==> src/rtl/riscv_pkg.sv <==
// riscv_pkg: shared types and constants for the RV32I core
package riscv_pkg;

    typedef enum logic [1:0] {REQ, WAIT, HOLD, DRAIN} fetch_state_e;

    localparam logic [31:0] NOP_INSTR = 32'h0000_0013;
    localparam logic [31:0] RESET_PC  = 32'h0000_0000;

    localparam logic [6:0] OPC_BRANCH = 7'b1100011;
    localparam logic [6:0] OPC_JAL    = 7'b1101111;
    localparam logic [6:0] OPC_JALR   = 7'b1100111;

    function automatic logic [31:0] word_align(input logic [31:0] a);
        return {a[31:2], 2'b00};
    endfunction

endpackage

==> src/rtl/riscv_fetch_stage_if.sv <==
// riscv_fetch_stage_if: instruction memory request/response bus
interface riscv_fetch_stage_if;
    logic        req;
    logic [31:0] addr;
    logic        ready;
    logic        rvalid;
    logic [31:0] rdata;

    modport master (output req, addr, input ready, rvalid, rdata);
    modport slave  (input req, addr, output ready, rvalid, rdata);
endinterface

==> src/rtl/riscv_if_id_reg.sv <==
// riscv_if_id_reg: IF/ID pipeline register with load, stall and flush controls
module riscv_if_id_reg #(
    parameter logic [31:0] NOP_INSTR = riscv_pkg::NOP_INSTR
) (
    input  logic        clk,
    input  logic        rst_n,
    input  logic        i_load,
    input  logic        i_stall,
    input  logic        i_flush,
    input  logic [31:0] i_pc,
    input  logic [31:0] i_instr,
    output logic        o_valid,
    output logic [31:0] o_pc,
    output logic [31:0] o_pc4,
    output logic [31:0] o_instr
);
    logic        r_valid;
    logic [31:0] r_pc, r_pc4, r_instr;

    assign o_valid = r_valid;
    assign o_pc    = r_pc;
    assign o_pc4   = r_pc4;
    assign o_instr = r_instr;

    // Flush beats stall; an unstalled cycle without a new word leaves a bubble
    always_ff @(posedge clk or negedge rst_n) begin
        if (!rst_n) begin
            r_valid <= 1'b0;
            r_pc    <= 32'h0;
            r_pc4   <= 32'h0;
            r_instr <= NOP_INSTR;
        end else if (i_flush) begin
            r_valid <= 1'b0;
            r_instr <= NOP_INSTR;
        end else if (!i_stall) begin
            r_valid <= i_load;
            r_instr <= i_load ? i_instr : NOP_INSTR;
            if (i_load) begin
                r_pc  <= i_pc;
                r_pc4 <= i_pc + 32'd4;
            end
        end
    end
endmodule

==> src/rtl/riscv_fetch_stage.sv <==
// riscv_fetch_stage: PC, single-outstanding fetch FSM, hold buffer and IF/ID register
module riscv_fetch_stage #(
    parameter logic [31:0] RESET_PC  = riscv_pkg::RESET_PC,
    parameter logic [31:0] NOP_INSTR = riscv_pkg::NOP_INSTR
) (
    input  logic                       clk,
    input  logic                       rst_n,
    input  logic                       stall,
    input  logic                       flush,
    input  logic                       pcSrc,
    input  logic [31:0]                target_pc,
    riscv_fetch_stage_if.master        imem,
    output logic                       if_id_valid,
    output logic [31:0]                if_id_pc,
    output logic [31:0]                if_id_pc4,
    output logic [31:0]                if_id_instr
);
    import riscv_pkg::*;

    fetch_state_e r_state, w_next;
    logic [31:0]  r_pc, r_req_pc, r_hold_instr, w_load_instr;
    logic         r_hold_valid, w_load;

    assign imem.req     = rst_n && r_state == REQ;
    assign imem.addr    = r_pc;
    assign w_load       = !flush && !stall &&
                          ((r_state == WAIT && imem.rvalid) || (r_state == HOLD && r_hold_valid));
    assign w_load_instr = r_state == HOLD ? r_hold_instr : imem.rdata;

    // Next state: a redirect drains any accepted request whose response is still due
    always_comb begin
        w_next = r_state;
        case (r_state)
            REQ:     w_next = imem.ready ? (flush ? DRAIN : WAIT) : REQ;
            WAIT:    w_next = flush ? (imem.rvalid ? REQ : DRAIN)
                                    : (imem.rvalid ? (stall ? HOLD : REQ) : WAIT);
            HOLD:    w_next = (flush || !stall) ? REQ : HOLD;
            DRAIN:   w_next = imem.rvalid ? REQ : DRAIN;
            default: w_next = REQ;
        endcase
    end

    // Fetch state register
    always_ff @(posedge clk or negedge rst_n) begin
        if (!rst_n) r_state <= REQ;
        else        r_state <= w_next;
    end

    // PC, accepted-request PC and the hold buffer for words arriving under stall
    always_ff @(posedge clk or negedge rst_n) begin
        if (!rst_n) begin
            r_pc         <= RESET_PC;
            r_req_pc     <= RESET_PC;
            r_hold_instr <= NOP_INSTR;
            r_hold_valid <= 1'b0;
        end else begin
            if (flush) begin
                if (pcSrc) r_pc <= word_align(target_pc);
            end else if (w_load) begin
                r_pc <= r_req_pc + 32'd4;
            end
            if (r_state == REQ && imem.ready) r_req_pc <= r_pc;
            if (flush || (r_state == HOLD && !stall)) begin
                r_hold_valid <= 1'b0;
            end else if (r_state == WAIT && imem.rvalid && stall) begin
                r_hold_valid <= 1'b1;
                r_hold_instr <= imem.rdata;
            end
        end
    end

    riscv_if_id_reg #(.NOP_INSTR(NOP_INSTR)) u_if_id (
        .clk     (clk),
        .rst_n   (rst_n),
        .i_load  (w_load),
        .i_stall (stall),
        .i_flush (flush),
        .i_pc    (r_req_pc),
        .i_instr (w_load_instr),
        .o_valid (if_id_valid),
        .o_pc    (if_id_pc),
        .o_pc4   (if_id_pc4),
        .o_instr (if_id_instr)
    );

    a_rvalid_outstanding: assert property (@(posedge clk) disable iff (!rst_n)
        imem.rvalid |-> (r_state == WAIT || r_state == DRAIN));
endmodule
==> src/flat_wrapper.sv <==
// flat-port wrapper written by rule: the top's interface ports become plain ports
module riscv_fetch_stage_flat import riscv_pkg::*;
#(
    parameter logic [31:0] RESET_PC  = riscv_pkg::RESET_PC,
    parameter logic [31:0] NOP_INSTR = riscv_pkg::NOP_INSTR
)
  (clk, rst_n, stall, flush, pcSrc, target_pc, if_id_valid, if_id_pc, if_id_pc4, if_id_instr, imem_req, imem_addr, imem_ready, imem_rvalid, imem_rdata);
  riscv_fetch_stage_if imem_i ();
  input  logic clk;
  input  logic rst_n;
  input  logic stall;
  input  logic flush;
  input  logic pcSrc;
  input  logic [31:0] target_pc;
  output logic if_id_valid;
  output logic [31:0] if_id_pc;
  output logic [31:0] if_id_pc4;
  output logic [31:0] if_id_instr;
  output wire logic [$bits(imem_i.req)-1:0] imem_req;
  output wire logic [$bits(imem_i.addr)-1:0] imem_addr;
  input wire logic [$bits(imem_i.ready)-1:0] imem_ready;
  input wire logic [$bits(imem_i.rvalid)-1:0] imem_rvalid;
  input wire logic [$bits(imem_i.rdata)-1:0] imem_rdata;
  assign imem_req = imem_i.req;
  assign imem_addr = imem_i.addr;
  assign imem_i.ready = imem_ready;
  assign imem_i.rvalid = imem_rvalid;
  assign imem_i.rdata = imem_rdata;
  riscv_fetch_stage #(.RESET_PC(RESET_PC), .NOP_INSTR(NOP_INSTR)) u_core (.clk(clk), .rst_n(rst_n), .stall(stall), .flush(flush), .pcSrc(pcSrc), .target_pc(target_pc), .imem(imem_i), .if_id_valid(if_id_valid), .if_id_pc(if_id_pc), .if_id_pc4(if_id_pc4), .if_id_instr(if_id_instr));
endmodule
==> config.mk <==
export PLATFORM = ihp-sg13g2
export DESIGN_NAME = riscv_fetch_stage_flat
export DESIGN_NICKNAME = d
export VERILOG_FILES = /design/src/rtl/riscv_pkg.sv /design/src/rtl/riscv_fetch_stage_if.sv /design/src/rtl/riscv_if_id_reg.sv /design/src/rtl/riscv_fetch_stage.sv /design/src/flat_wrapper.sv
export SDC_FILE = /design/constraint.sdc
export NUM_CORES = 1
export LEC_CHECK = 0
export ABC_AREA = 1
export BUFFER_PORTS_ARGS = -buffer_cell sg13g2_buf_4
export CAP_MARGIN = 20
export CELL_PAD_IN_SITES_DETAIL_PLACEMENT = 0
export CELL_PAD_IN_SITES_GLOBAL_PLACEMENT = 1
export CORE_MARGIN = 25
export CORE_UTILIZATION = 32
export DETAILED_ROUTE_END_ITERATION = 8
export PLACE_DENSITY_LB_ADDON = 0.1
export SLEW_MARGIN = 20
export SYNTH_ARGS = -nofsm -noshare
export SYNTH_HDL_FRONTEND = slang
export SYNTH_SLANG_ARGS = --single-unit
export TNS_END_PERCENT = 5
==> constraint.sdc <==
create_clock -name clk -period 2 [get_ports clk]
set_clock_uncertainty 0.05 [all_clocks]
set_input_delay 0.3 -clock clk [delete_from_list [all_inputs] [get_ports clk]]
set_output_delay 0.3 -clock clk [all_outputs]
set_load 0.02 [all_outputs]
==> results.py, run 1 <==
metrics = {
    "status": {
        "run_status": "complete, but fails checks",
        "violations": "fanout limit",
    },
    "cts": {
        "cts.sinks": 194,
        "cts_max_level": 5,
        "clock-root-buffer": "buf_8",
        "numCtsBuffers": 49,
        "tritoncts": "built",
        "clk_latency_ns": 0.38,
        "clk_pin_slew_worst_paths_ns": 0.03,
        "clk_path_buf_depth": 3,
    },
    "drt": {
        "wire_per_inst_um": 29.9,
        "first_iter_violations": 200,
        "viasPerCell": 5.61,
        "first_pass_iters": 4,
        "ant_nets": 0,
        "wl_um": 37800,
        "via_count": 7095,
        "drc": 0,
    },
    "yosys": {
        "synth_seq_cells": 194,
        "synth.distinct_cells": 29,
        "synth_top_area_frac": 0.603,
        "yosys.area.top_type": "dfrbpq_1",
        "syn_area_mm2": 0.0158,
        "yosysSeqAreaShare": 0.603,
        "ys.flop_type": "dfrbpq_1",
        "synth_area_per_cell_um2": 17.0,
        "ys_top_cells_by_count": "dfrbpq_1 (194), nand2_1 (188), o21ai_1 (188)",
        "yosysMostFrequentCell": "dfrbpq_1",
        "syn_nets": 1001,
        "syn_inst": 930,
        "yosys_warnings": 1,
        "synth_area_leaders": "dfrbpq_1 (60%), o21ai_1 (11%), nand2_1 (8.7%), inv_1 (3.8%), a21oi_1 (2.5%)",
    },
    "hold_path": {
        "min_path_type": "in -> reg",
        "hold_path_end": "u_core.r_hold_instr[27]$_DFFE_PN0P_",
        "hold_depth": 3,
        "hold_path_startpoint": "imem_rdata[27]",
    },
    "global_routing": {
        "grtUsageTotal": 0.0674,
        "overflow": 0,
        "grt_pass1_wl_um": 55800,
        "antenna_found_initial": 0,
        "grt_max_degree": 17,
        "grt_pass1_vias": 7705,
    },
    "pwr": {
        "total_power_uw": 15000,
        "power_density_mw_per_mm2": 719,
        "ir_drop_uv": 11900,
        "power_leakage_uw": 1.86,
    },
    "layout": {
        "fill_cells": 3016,
        "syn_to_final_growth_pct": 32.1,
        "multi_input_area_mm2": 0.00512,
        "final_cell_area_mm2": 0.0208,
        "antenna_cells": 0,
        "final_layout_size_suffix_gt1_frac": 0.221,
        "finalNonFillerCells": 1264,
        "nets": 1335,
        "regArea_mm2": 0.00950,
    },
    "timing": {
        "drv_fanout": 1,
        "setup_tns_ns": 0,
        "min_period_over_period": 0.915,
        "hold_violations": 0,
        "period_minus_slack_ns": 1.83,
        "rsz0062_at_grt": "yes",
        "drv_slew": 0,
        "tightest_slew_ns": 0.293,
        "fmax_ghz": 0.547,
        "setup_violations": 0,
        "timing.hold.ws_ns": 0.0391,
        "slew_headroom": 0.883,
    },
    "place": {
        "portBuffers": 198,
        "dpl.hpwl_um": 30200,
        "dpl_cell_area_mm2": 0.0190,
        "dp_cells": 1193,
        "gp_congestion": 0.522,
    },
    "floorplanning": {
        "dieArea_mm2": 0.0740,
        "tap-cell-count": 0,
        "die-width_um": 272,
        "ios": 201,
        "rows": 58,
        "core_area_mm2": 0.0485,
        "initial_core_util": 0.325,
        "die_h_um": 272,
    },
    "worst_setup_path": {
        "reg2reg_from": "u_core.r_req_pc[4]$_DFFE_PN0P_",
        "worstPathMaxFanout": 5,
        "critical-path-max-stage-delay_ns": 0.21,
        "rr_worst_depth": 12,
        "cp-start-kind": "flop",
        "critPathSlowestCell": "dfrbpq_1",
        "path_cells": "inv_1 > nor3_2 > nand4_1 > nor3_2 > nand4_1 > buf_2 > nor3_2 > nand4_1 > buf_1 > buf_1 > a21oi_1 > o21ai_1",
        "worstPathRequired_ns": 2.20,
        "crit_family": "simple AND/OR/NAND/NOR gates",
        "worstSetupPathType": "reg -> reg",
        "r2r-end": "u_core.imem.addr[27]$_DFFE_PN0P_",
        "critPathBufInv": 4,
        "reg2reg_slack_ns": 0.17,
        "crit_arrival_ns": 2.03,
        "endpoint_kind": "flop",
    },
    "job": {
        "drv_cap": 0,
    },
}
==> tightest hold or removal path: stages <==
cell and delay (ns):
buf_4 0.06, nand2_1 0.04, o21ai_1 0.04
==> repair_timing <==
action | CTS | global route
hold buffers | 9 | 4
setup endpoints to repair | 0 | 21
endpoints found under the hold margin | 9 | 4
setup buffers | 0 | 7
gates resized for setup | 0 | 3
==> stage by stage <==
step / util / setup slack, ns
global placement: 0.393 / 0.0729
CTS: 0.427 / 0.0375
detailed placement: 0.393 / 0.0963
global route: 0.429 / -0.0158
finish: 0.429 / 0.170
floorplan: - / 0.379
==> registers in the layout, summed over array words and instances (netlist names), 2 cells and up <==
signal,cells
u_core.r_hold_instr,32
u_core.u_if_id.o_pc,32
u_core.u_if_id.o_pc4,30
u_core.imem.addr,32
u_core.r_req_pc,32
u_core.r_state,2
u_core.u_if_id.o_instr,32
==> final cells by class <==
type	count	share of cell area
clock buffer	49	0.0722
sequential	194	0.456
clock inverter	2	0.000523
inverter	112	0.0296
multi-input combinational	566	0.246
timing repair buffer	341	0.196
==> layer usage <==
layer	GRT usage	up-vias	wire [µm]
Metal1	-	3833	-
Metal2	0.157	3215	19500
Metal3	0.117	45	18000
Metal4	0	2	243
Metal5	0	-	6
==> placed cells by master, fill, tap and decap left out, drive strengths merged <==
master / n
xnor2: 15
a21oi: 44
inv: 114
nand3b: 1
dfrbpq: 194
buf: 377
mux2: 21
a21o: 8
a22oi: 9
and3: 1
nand3: 10
dlygate4sd3: 13
nor3: 9
o21ai: 188
nor2: 43
nand4: 9
nand2: 193
xor2: 1
nor2b: 6
nand2b: 6
and2: 2
==> how the worst max path moves through the flow <==
stage / from / end / slack [ns] / cells after the start
3_5_place_dp: u_core.r_req_pc[4]$_DFFE_PN0P_ / u_core.imem.addr[30]$_DFFE_PN0P_ / 0.1 / 12
6_report: u_core.r_req_pc[4]$_DFFE_PN0P_ / u_core.imem.addr[27]$_DFFE_PN0P_ / 0.17 / 12
3_3_place_gp: u_core.r_req_pc[5]$_DFFE_PN0P_ / u_core.imem.addr[28]$_DFFE_PN0P_ / 0.07 / 13
4_1_cts: u_core.r_req_pc[4]$_DFFE_PN0P_ / u_core.imem.addr[30]$_DFFE_PN0P_ / 0.04 / 12
5_1_grt: u_core.r_req_pc[2]$_DFFE_PN0P_ / u_core.imem.addr[27]$_DFFE_PN0P_ / -0.02 / 12
2_1_floorplan: u_core.r_req_pc[2]$_DFFE_PN0P_ / u_core.imem.addr[30]$_DFFE_PN0P_ / 0.38 / 12
==> report_power, final <==
group	internal (µW)	total (µW)	switching, µW
logic	1620	3610	1990
registers	7230	7760	537
clock network	2380	3610	1230
total	11200	15000	3760
==> kinds of logic after synthesis <==
logic type / share of synthesized area
flip-flops: 0.603
buffers and inverters: 0.0731
multiplexers: 0.0243
AND/OR/NAND/NOR: 0.139
AO/OA/AOI/OAI: 0.146
XOR/XNOR: 0.0147
Power figures use the tool's default switching activity.
==> inputs of run 2 (changes only) <==
CORE_MARGIN = 20   (was 25)
==> run 2 against run 1 <==
  * The run still ends with fanout limit unresolved
  * Utilization is 0.25 points lower
  * Critical path depth is 3 higher
  * Clock-buffer cell count stayed put
  * Die area is 7.2% lower
  * Sequential cell count stayed put
  * Highest routed layer is now Metal4
==> results.py, run 2 (same netlist as run 1, synthesis figures left out) <==
metrics = {
    "layout": {
        "multi_input_area_mm2": 0.00513,
        "fill_cells": 2997,
        "regArea_mm2": 0.00951,
        "final_cell_mix": "buf_4 (204), dfrbpq_1 (193), o21ai_1 (188)",
        "nets": 1332,
        "antenna_cells": 0,
        "final_common_cell": "buf_4",
        "final_layout_size_suffix_gt1_frac": 0.226,
        "syn_to_final_growth_pct": 31.6,
        "finalNonFillerCells": 1261,
    },
    "worst_setup_path": {
        "reg2reg_from": "u_core.r_req_pc[3]$_DFFE_PN0P_",
        "crit_family": "simple AND/OR/NAND/NOR gates",
        "cp-start-kind": "flop",
        "critical-path-max-stage-delay_ns": 0.20,
        "crit_arrival_ns": 2.07,
        "reg2reg_slack_ns": 0.13,
        "path_cells": "nand2_2 > nor3_2 > nand4_1 > buf_2 > nor3_2 > nand4_1 > buf_4 > nor3_2 > buf_1 > nand4_1 > nand2_1 > nand2_1 > nand2_1 > nand2_1 > nand2_1",
        "r2r-end": "u_core.imem.addr[29]$_DFFE_PN0P_",
        "critPathSlowestCell": "dfrbpq_1",
        "worstPathRequired_ns": 2.20,
        "rr_worst_depth": 15,
        "endpoint_kind": "flop",
        "critPathBufInv": 3,
        "worstSetupPathType": "reg -> reg",
        "worstPathMaxFanout": 4,
        "cp_common_cell": "nand2_1",
    },
    "timing": {
        "layout_setup_ws_ns": 0.134,
        "setup_violations": 0,
        "drv_slew": 0,
        "tightest_slew_ns": 0.510,
        "min_period_over_period": 0.933,
        "slew_headroom": 0.796,
        "hold_violations": 0,
        "drv_fanout": 1,
        "fmax_ghz": 0.536,
        "period_minus_slack_ns": 1.87,
    },
    "status": {
        "run_status": "complete, but fails checks",
        "violations": "fanout limit",
    },
    "drt": {
        "wl_um": 37000,
        "ant_nets": 0,
        "metal2_length_um": 19000,
        "first_pass_iters": 6,
        "drc": 0,
        "via_count": 7047,
        "dr_wl_metal3_um": 17800,
        "routed-wl-metal4_um": 178,
        "viasPerCell": 5.59,
        "first_iter_violations": 220,
        "wire_per_inst_um": 29.3,
    },
    "floorplanning": {
        "dieArea_mm2": 0.0686,
        "rows": 58,
        "die-width_um": 262,
        "core_area_mm2": 0.0486,
        "initial_core_util": 0.324,
        "tap-cell-count": 0,
        "die_h_um": 262,
        "ios": 201,
    },
    "global_routing": {
        "overflow": 0,
        "grt_pass1_wl_um": 55900,
        "grt_max_degree": 17,
        "grtUsageTotal": 0.0715,
        "antenna_found_initial": 0,
        "grt_pass1_vias": 7760,
    },
    "place": {
        "dpl.hpwl_um": 29300,
        "portBuffers": 198,
        "pre_cts_slack_ns": 0.0605,
        "gp_congestion": 0.524,
        "dp_cells": 1194,
    },
    "pwr": {
        "ir_drop_uv": 13600,
        "total_power_uw": 15000,
        "power_leakage_uw": 1.88,
        "power_density_mw_per_mm2": 722,
    },
    "cts": {
        "clk_pin_slew_worst_paths_ns": 0.03,
        "cts.sinks": 194,
        "tritoncts": "built",
        "clk_latency_ns": 0.37,
        "cts_max_level": 5,
        "numCtsBuffers": 49,
        "clock-root-buffer": "buf_8",
        "clk_path_buf_depth": 3,
    },
    "hold_path": {
        "hold_depth": 2,
        "min_path_type": "in -> reg",
        "hold_path_end": "u_core.r_hold_instr[0]$_DFFE_PN1P_",
        "hold_path_startpoint": "imem_rdata[0]",
    },
    "job": {
        "drv_cap": 0,
    },
}
run 2: where the power goes:
group	total [µW]	switching (µW)	internal, µW
combinational	3600	1970	1630
clock	3600	1220	2380
sequential	7790	559	7230
run 2: layout make-up:
class / instances / area share
sequential: 194 / 0.458
multi-input combinational: 566 / 0.247
clock buffer: 49 / 0.0725
timing repair buffer: 338 / 0.192
inverter: 112 / 0.0298
clock inverter: 2 / 0.000524
run 2: what timing repair did:
action / 4_1_cts / 5_1_grt
endpoints found under the hold margin: 2 / 0
resized for setup: 0 / 8
hold buffers: 2 / 0
setup buffers: 0 / 14
setup endpoints to repair: 0 / 24
run 2: how the worst max path moves through the flow:
stage                                         startpoint                                    to  slack (ns)  cells after the start
after floorplan           u_core.r_req_pc[2]$_DFFE_PN0P_      u_core.imem.addr[30]$_DFFE_PN0P_        0.38                     12
after global placement    u_core.r_req_pc[4]$_DFFE_PN0P_      u_core.imem.addr[31]$_DFFE_PN0P_        0.11                     12
after detailed placement  u_core.r_req_pc[4]$_DFFE_PN0P_  u_core.u_if_id.o_pc4[31]$_DFFE_PN0P_        0.06                     11
after CTS                 u_core.r_req_pc[5]$_DFFE_PN0P_      u_core.imem.addr[28]$_DFFE_PN0P_        0.04                     13
after global routing      u_core.r_req_pc[3]$_DFFE_PN0P_      u_core.imem.addr[31]$_DFFE_PN0P_      -0.004                     13
final                     u_core.r_req_pc[3]$_DFFE_PN0P_      u_core.imem.addr[29]$_DFFE_PN0P_        0.13                     15
run 2: per-stage QoR:
step | hold slack, ns | instance area (µm²) | setup TNS (ns) | util
final | 0.0321 | 20800 | 0 | 0.427
after CTS | 0.00799 | 20600 | 0 | 0.424
after global placement | 0.228 | 19100 | 0 | 0.392
after global routing | 0.00344 | 20800 | -0.00397 | 0.427
after detailed placement | 0.233 | 19100 | 0 | 0.392
after floorplan | 0.218 | 15800 | 0 | -
run 2: layer usage:
layer / vias up / GRT usage / share of wire
Metal1: 3840 / - / -
Metal2: 3184 / 0.165 / 0.51
Metal4: 0 / 0 / 0.0048
Metal3: 23 / 0.125 / 0.48
Metal5: - / 0 / 0
==> inputs of run 3 (changes only) <==
CORE_MARGIN = not set   (was 20)
CORE_UTILIZATION = 40   (was 32)
==> run 3 against run 2 <==
  * The run still ends with fanout limit unresolved
  * Worst hold slack gained 0.0040 ns
  * Critical path type unchanged
  * Utilization increased by 10 points
  * First-iteration DRC count increased by 11%
  * Wire length decreased by 7.8%
  * Cell area decreased by 0.52%
==> results.py, run 3 (same netlist as run 1, synthesis figures left out) <==
metrics = {
    "status": {
        "run_status": "complete, but fails checks",
        "violations": "fanout limit",
    },
    "place": {
        "gp_congestion": 0.508,
        "dp_cells": 1195,
        "portBuffers": 198,
        "dpl.hpwl_um": 27100,
    },
    "layout": {
        "final_common_cell": "buf_4",
        "antenna_cells": 0,
        "regArea_mm2": 0.00950,
        "nets": 1325,
        "final_cell_mix": "buf_4 (199), dfrbpq_1 (194), o21ai_1 (188)",
        "fill_cells": 2228,
        "final_layout_size_suffix_gt1_frac": 0.223,
        "fin_util": 0.530,
        "finalNonFillerCells": 1254,
        "multi_input_area_mm2": 0.00512,
        "syn_to_final_growth_pct": 30.9,
    },
    "floorplanning": {
        "core_area_mm2": 0.0390,
        "tap-cell-count": 0,
        "die_h_um": 234,
        "rows": 52,
        "ios": 201,
        "initial_core_util": 0.405,
        "dieArea_mm2": 0.0545,
        "die-width_um": 234,
    },
    "pwr": {
        "total_power_uw": 14900,
        "power_leakage_uw": 1.28,
        "power_density_mw_per_mm2": 720,
        "ir_drop_uv": 11100,
    },
    "worst_setup_path": {
        "worstPathRequired_ns": 2.20,
        "worstPathMaxFanout": 5,
        "endpoint_kind": "flop",
        "worstSetupPathType": "reg -> reg",
        "cp-start-kind": "flop",
        "crit_arrival_ns": 2.02,
    },
    "cts": {
        "clk_path_buf_depth": 3,
        "cts.sinks": 194,
        "clk_pin_slew_worst_paths_ns": 0.03,
        "clk_latency_ns": 0.38,
        "tritoncts": "built",
        "numCtsBuffers": 49,
        "clock-root-buffer": "buf_8",
        "cts_max_level": 5,
    },
    "timing": {
        "fmax_ghz": 0.550,
        "setup_tns_ns": 0,
        "tightest_slew_ns": 0.311,
        "hold_violations": 0,
        "setup_violations": 0,
        "slew_headroom": 0.876,
        "drv_fanout": 1,
        "min_period_over_period": 0.909,
        "drv_slew": 0,
        "period_minus_slack_ns": 1.82,
    },
    "job": {
        "drv_cap": 0,
    },
    "drt": {
        "wl_um": 34100,
        "drc": 0,
        "ant_nets": 0,
        "viasPerCell": 5.53,
        "via_count": 6938,
        "first_pass_iters": 4,
        "first_iter_violations": 245,
        "wire_per_inst_um": 27.2,
    },
    "global_routing": {
        "grt_pass1_vias": 7645,
        "grtUsageTotal": 0.0834,
        "antenna_found_initial": 0,
        "grt_pass1_wl_um": 52400,
        "grt_max_degree": 17,
        "overflow": 0,
    },
    "hold_path": {
        "min_path_type": "in -> reg",
    },
}
[run 3: cell count changes in the layout (fill, tap and decap cells not counted)]
cell and delta:
nand2_2 -1, buf_4 -5, dfrbpq_2 -1, dfrbpq_1 +1
nand2_1 +1, buf_8 -1, buf_2 +4, buf_1 -5
nor3_1 +1, nor3_2 -1
[run 3: worst max-delay path, cell delays in order, from the launching register on]
cell,delay [ns]
dfrbpq_1,0.20
inv_1,0.09
nor3_2,0.12
nand4_1,0.16
nor3_1,0.17
nand4_1,0.13
buf_2,0.15
nor2_2,0.11
nand2_1,0.14
o21ai_1,0.15
nand3_1,0.11
nand2b_1,0.06
o21ai_1,0.04
[run 3: final cells by class]
type | instances | share of cell area
Sequential cell | 194 | 0.460
Multi-Input combinational cell | 566 | 0.248
Timing Repair Buffer | 331 | 0.189
Clock buffer | 49 | 0.0728
Inverter | 112 | 0.0300
Clock inverter | 2 | 0.000527
[run 3: repair_timing]
item	CTS	global route
hold endpoints to repair	0	2
gates resized for setup	1	4
hold buffers	0	2
pin swaps	0	2
setup buffers	0	6
endpoints found under the setup margin	5	20
[run 3: routing by layer]
layer   vias up  global-route usage  share of wire  wire [µm]
Metal3       40               0.146           0.48      16400
Metal2     3079               0.191           0.52      17600
Metal5        -                   0              0          0
Metal4        0                   0         0.0045        152
Metal1     3819                   -              -          -
[run 3: final timing paths]
kind                                                 start                                     end  slack [ns]  depth (start not counted)
setup / recovery            u_core.r_req_pc[5]$_DFFE_PN0P_        u_core.imem.addr[26]$_DFFE_PN0P_        0.18                         12
hold / removal                               imem_rdata[4]      u_core.r_hold_instr[4]$_DFFE_PN1P_        0.04                          2
setup reg to reg            u_core.r_req_pc[5]$_DFFE_PN0P_        u_core.imem.addr[26]$_DFFE_PN0P_        0.18                         12
hold reg to reg            u_core.r_req_pc[17]$_DFFE_PN0P_         u_core.r_req_pc[17]$_DFFE_PN0P_        0.24                          2
max in group asynchronous                            rst_n  u_core.u_if_id.o_instr[10]$_DFFE_PN0P_        1.15                          4
min in group asynchronous                            rst_n        u_core.imem.addr[27]$_DFFE_PN0P_        0.10                          1
[run 3: through the flow]
step	hold slack (ns)	area, µm²	setup WS, ns
after detailed placement	0.231	19000	-0.0263
after CTS	0.00300	20600	0.0372
after floorplan	0.218	15800	0.379
after global placement	0.229	19000	0.0502
final	0.0361	20600	0.182
after global routing	0.00842	20600	-0.00281
[run 3: report_power, final]
group,internal (µW),total (µW),switching [µW]
Combinational,1610,3550,1940
Sequential,7230,7770,540
Clock,2380,3550,1180
Total,11200,14900,3660
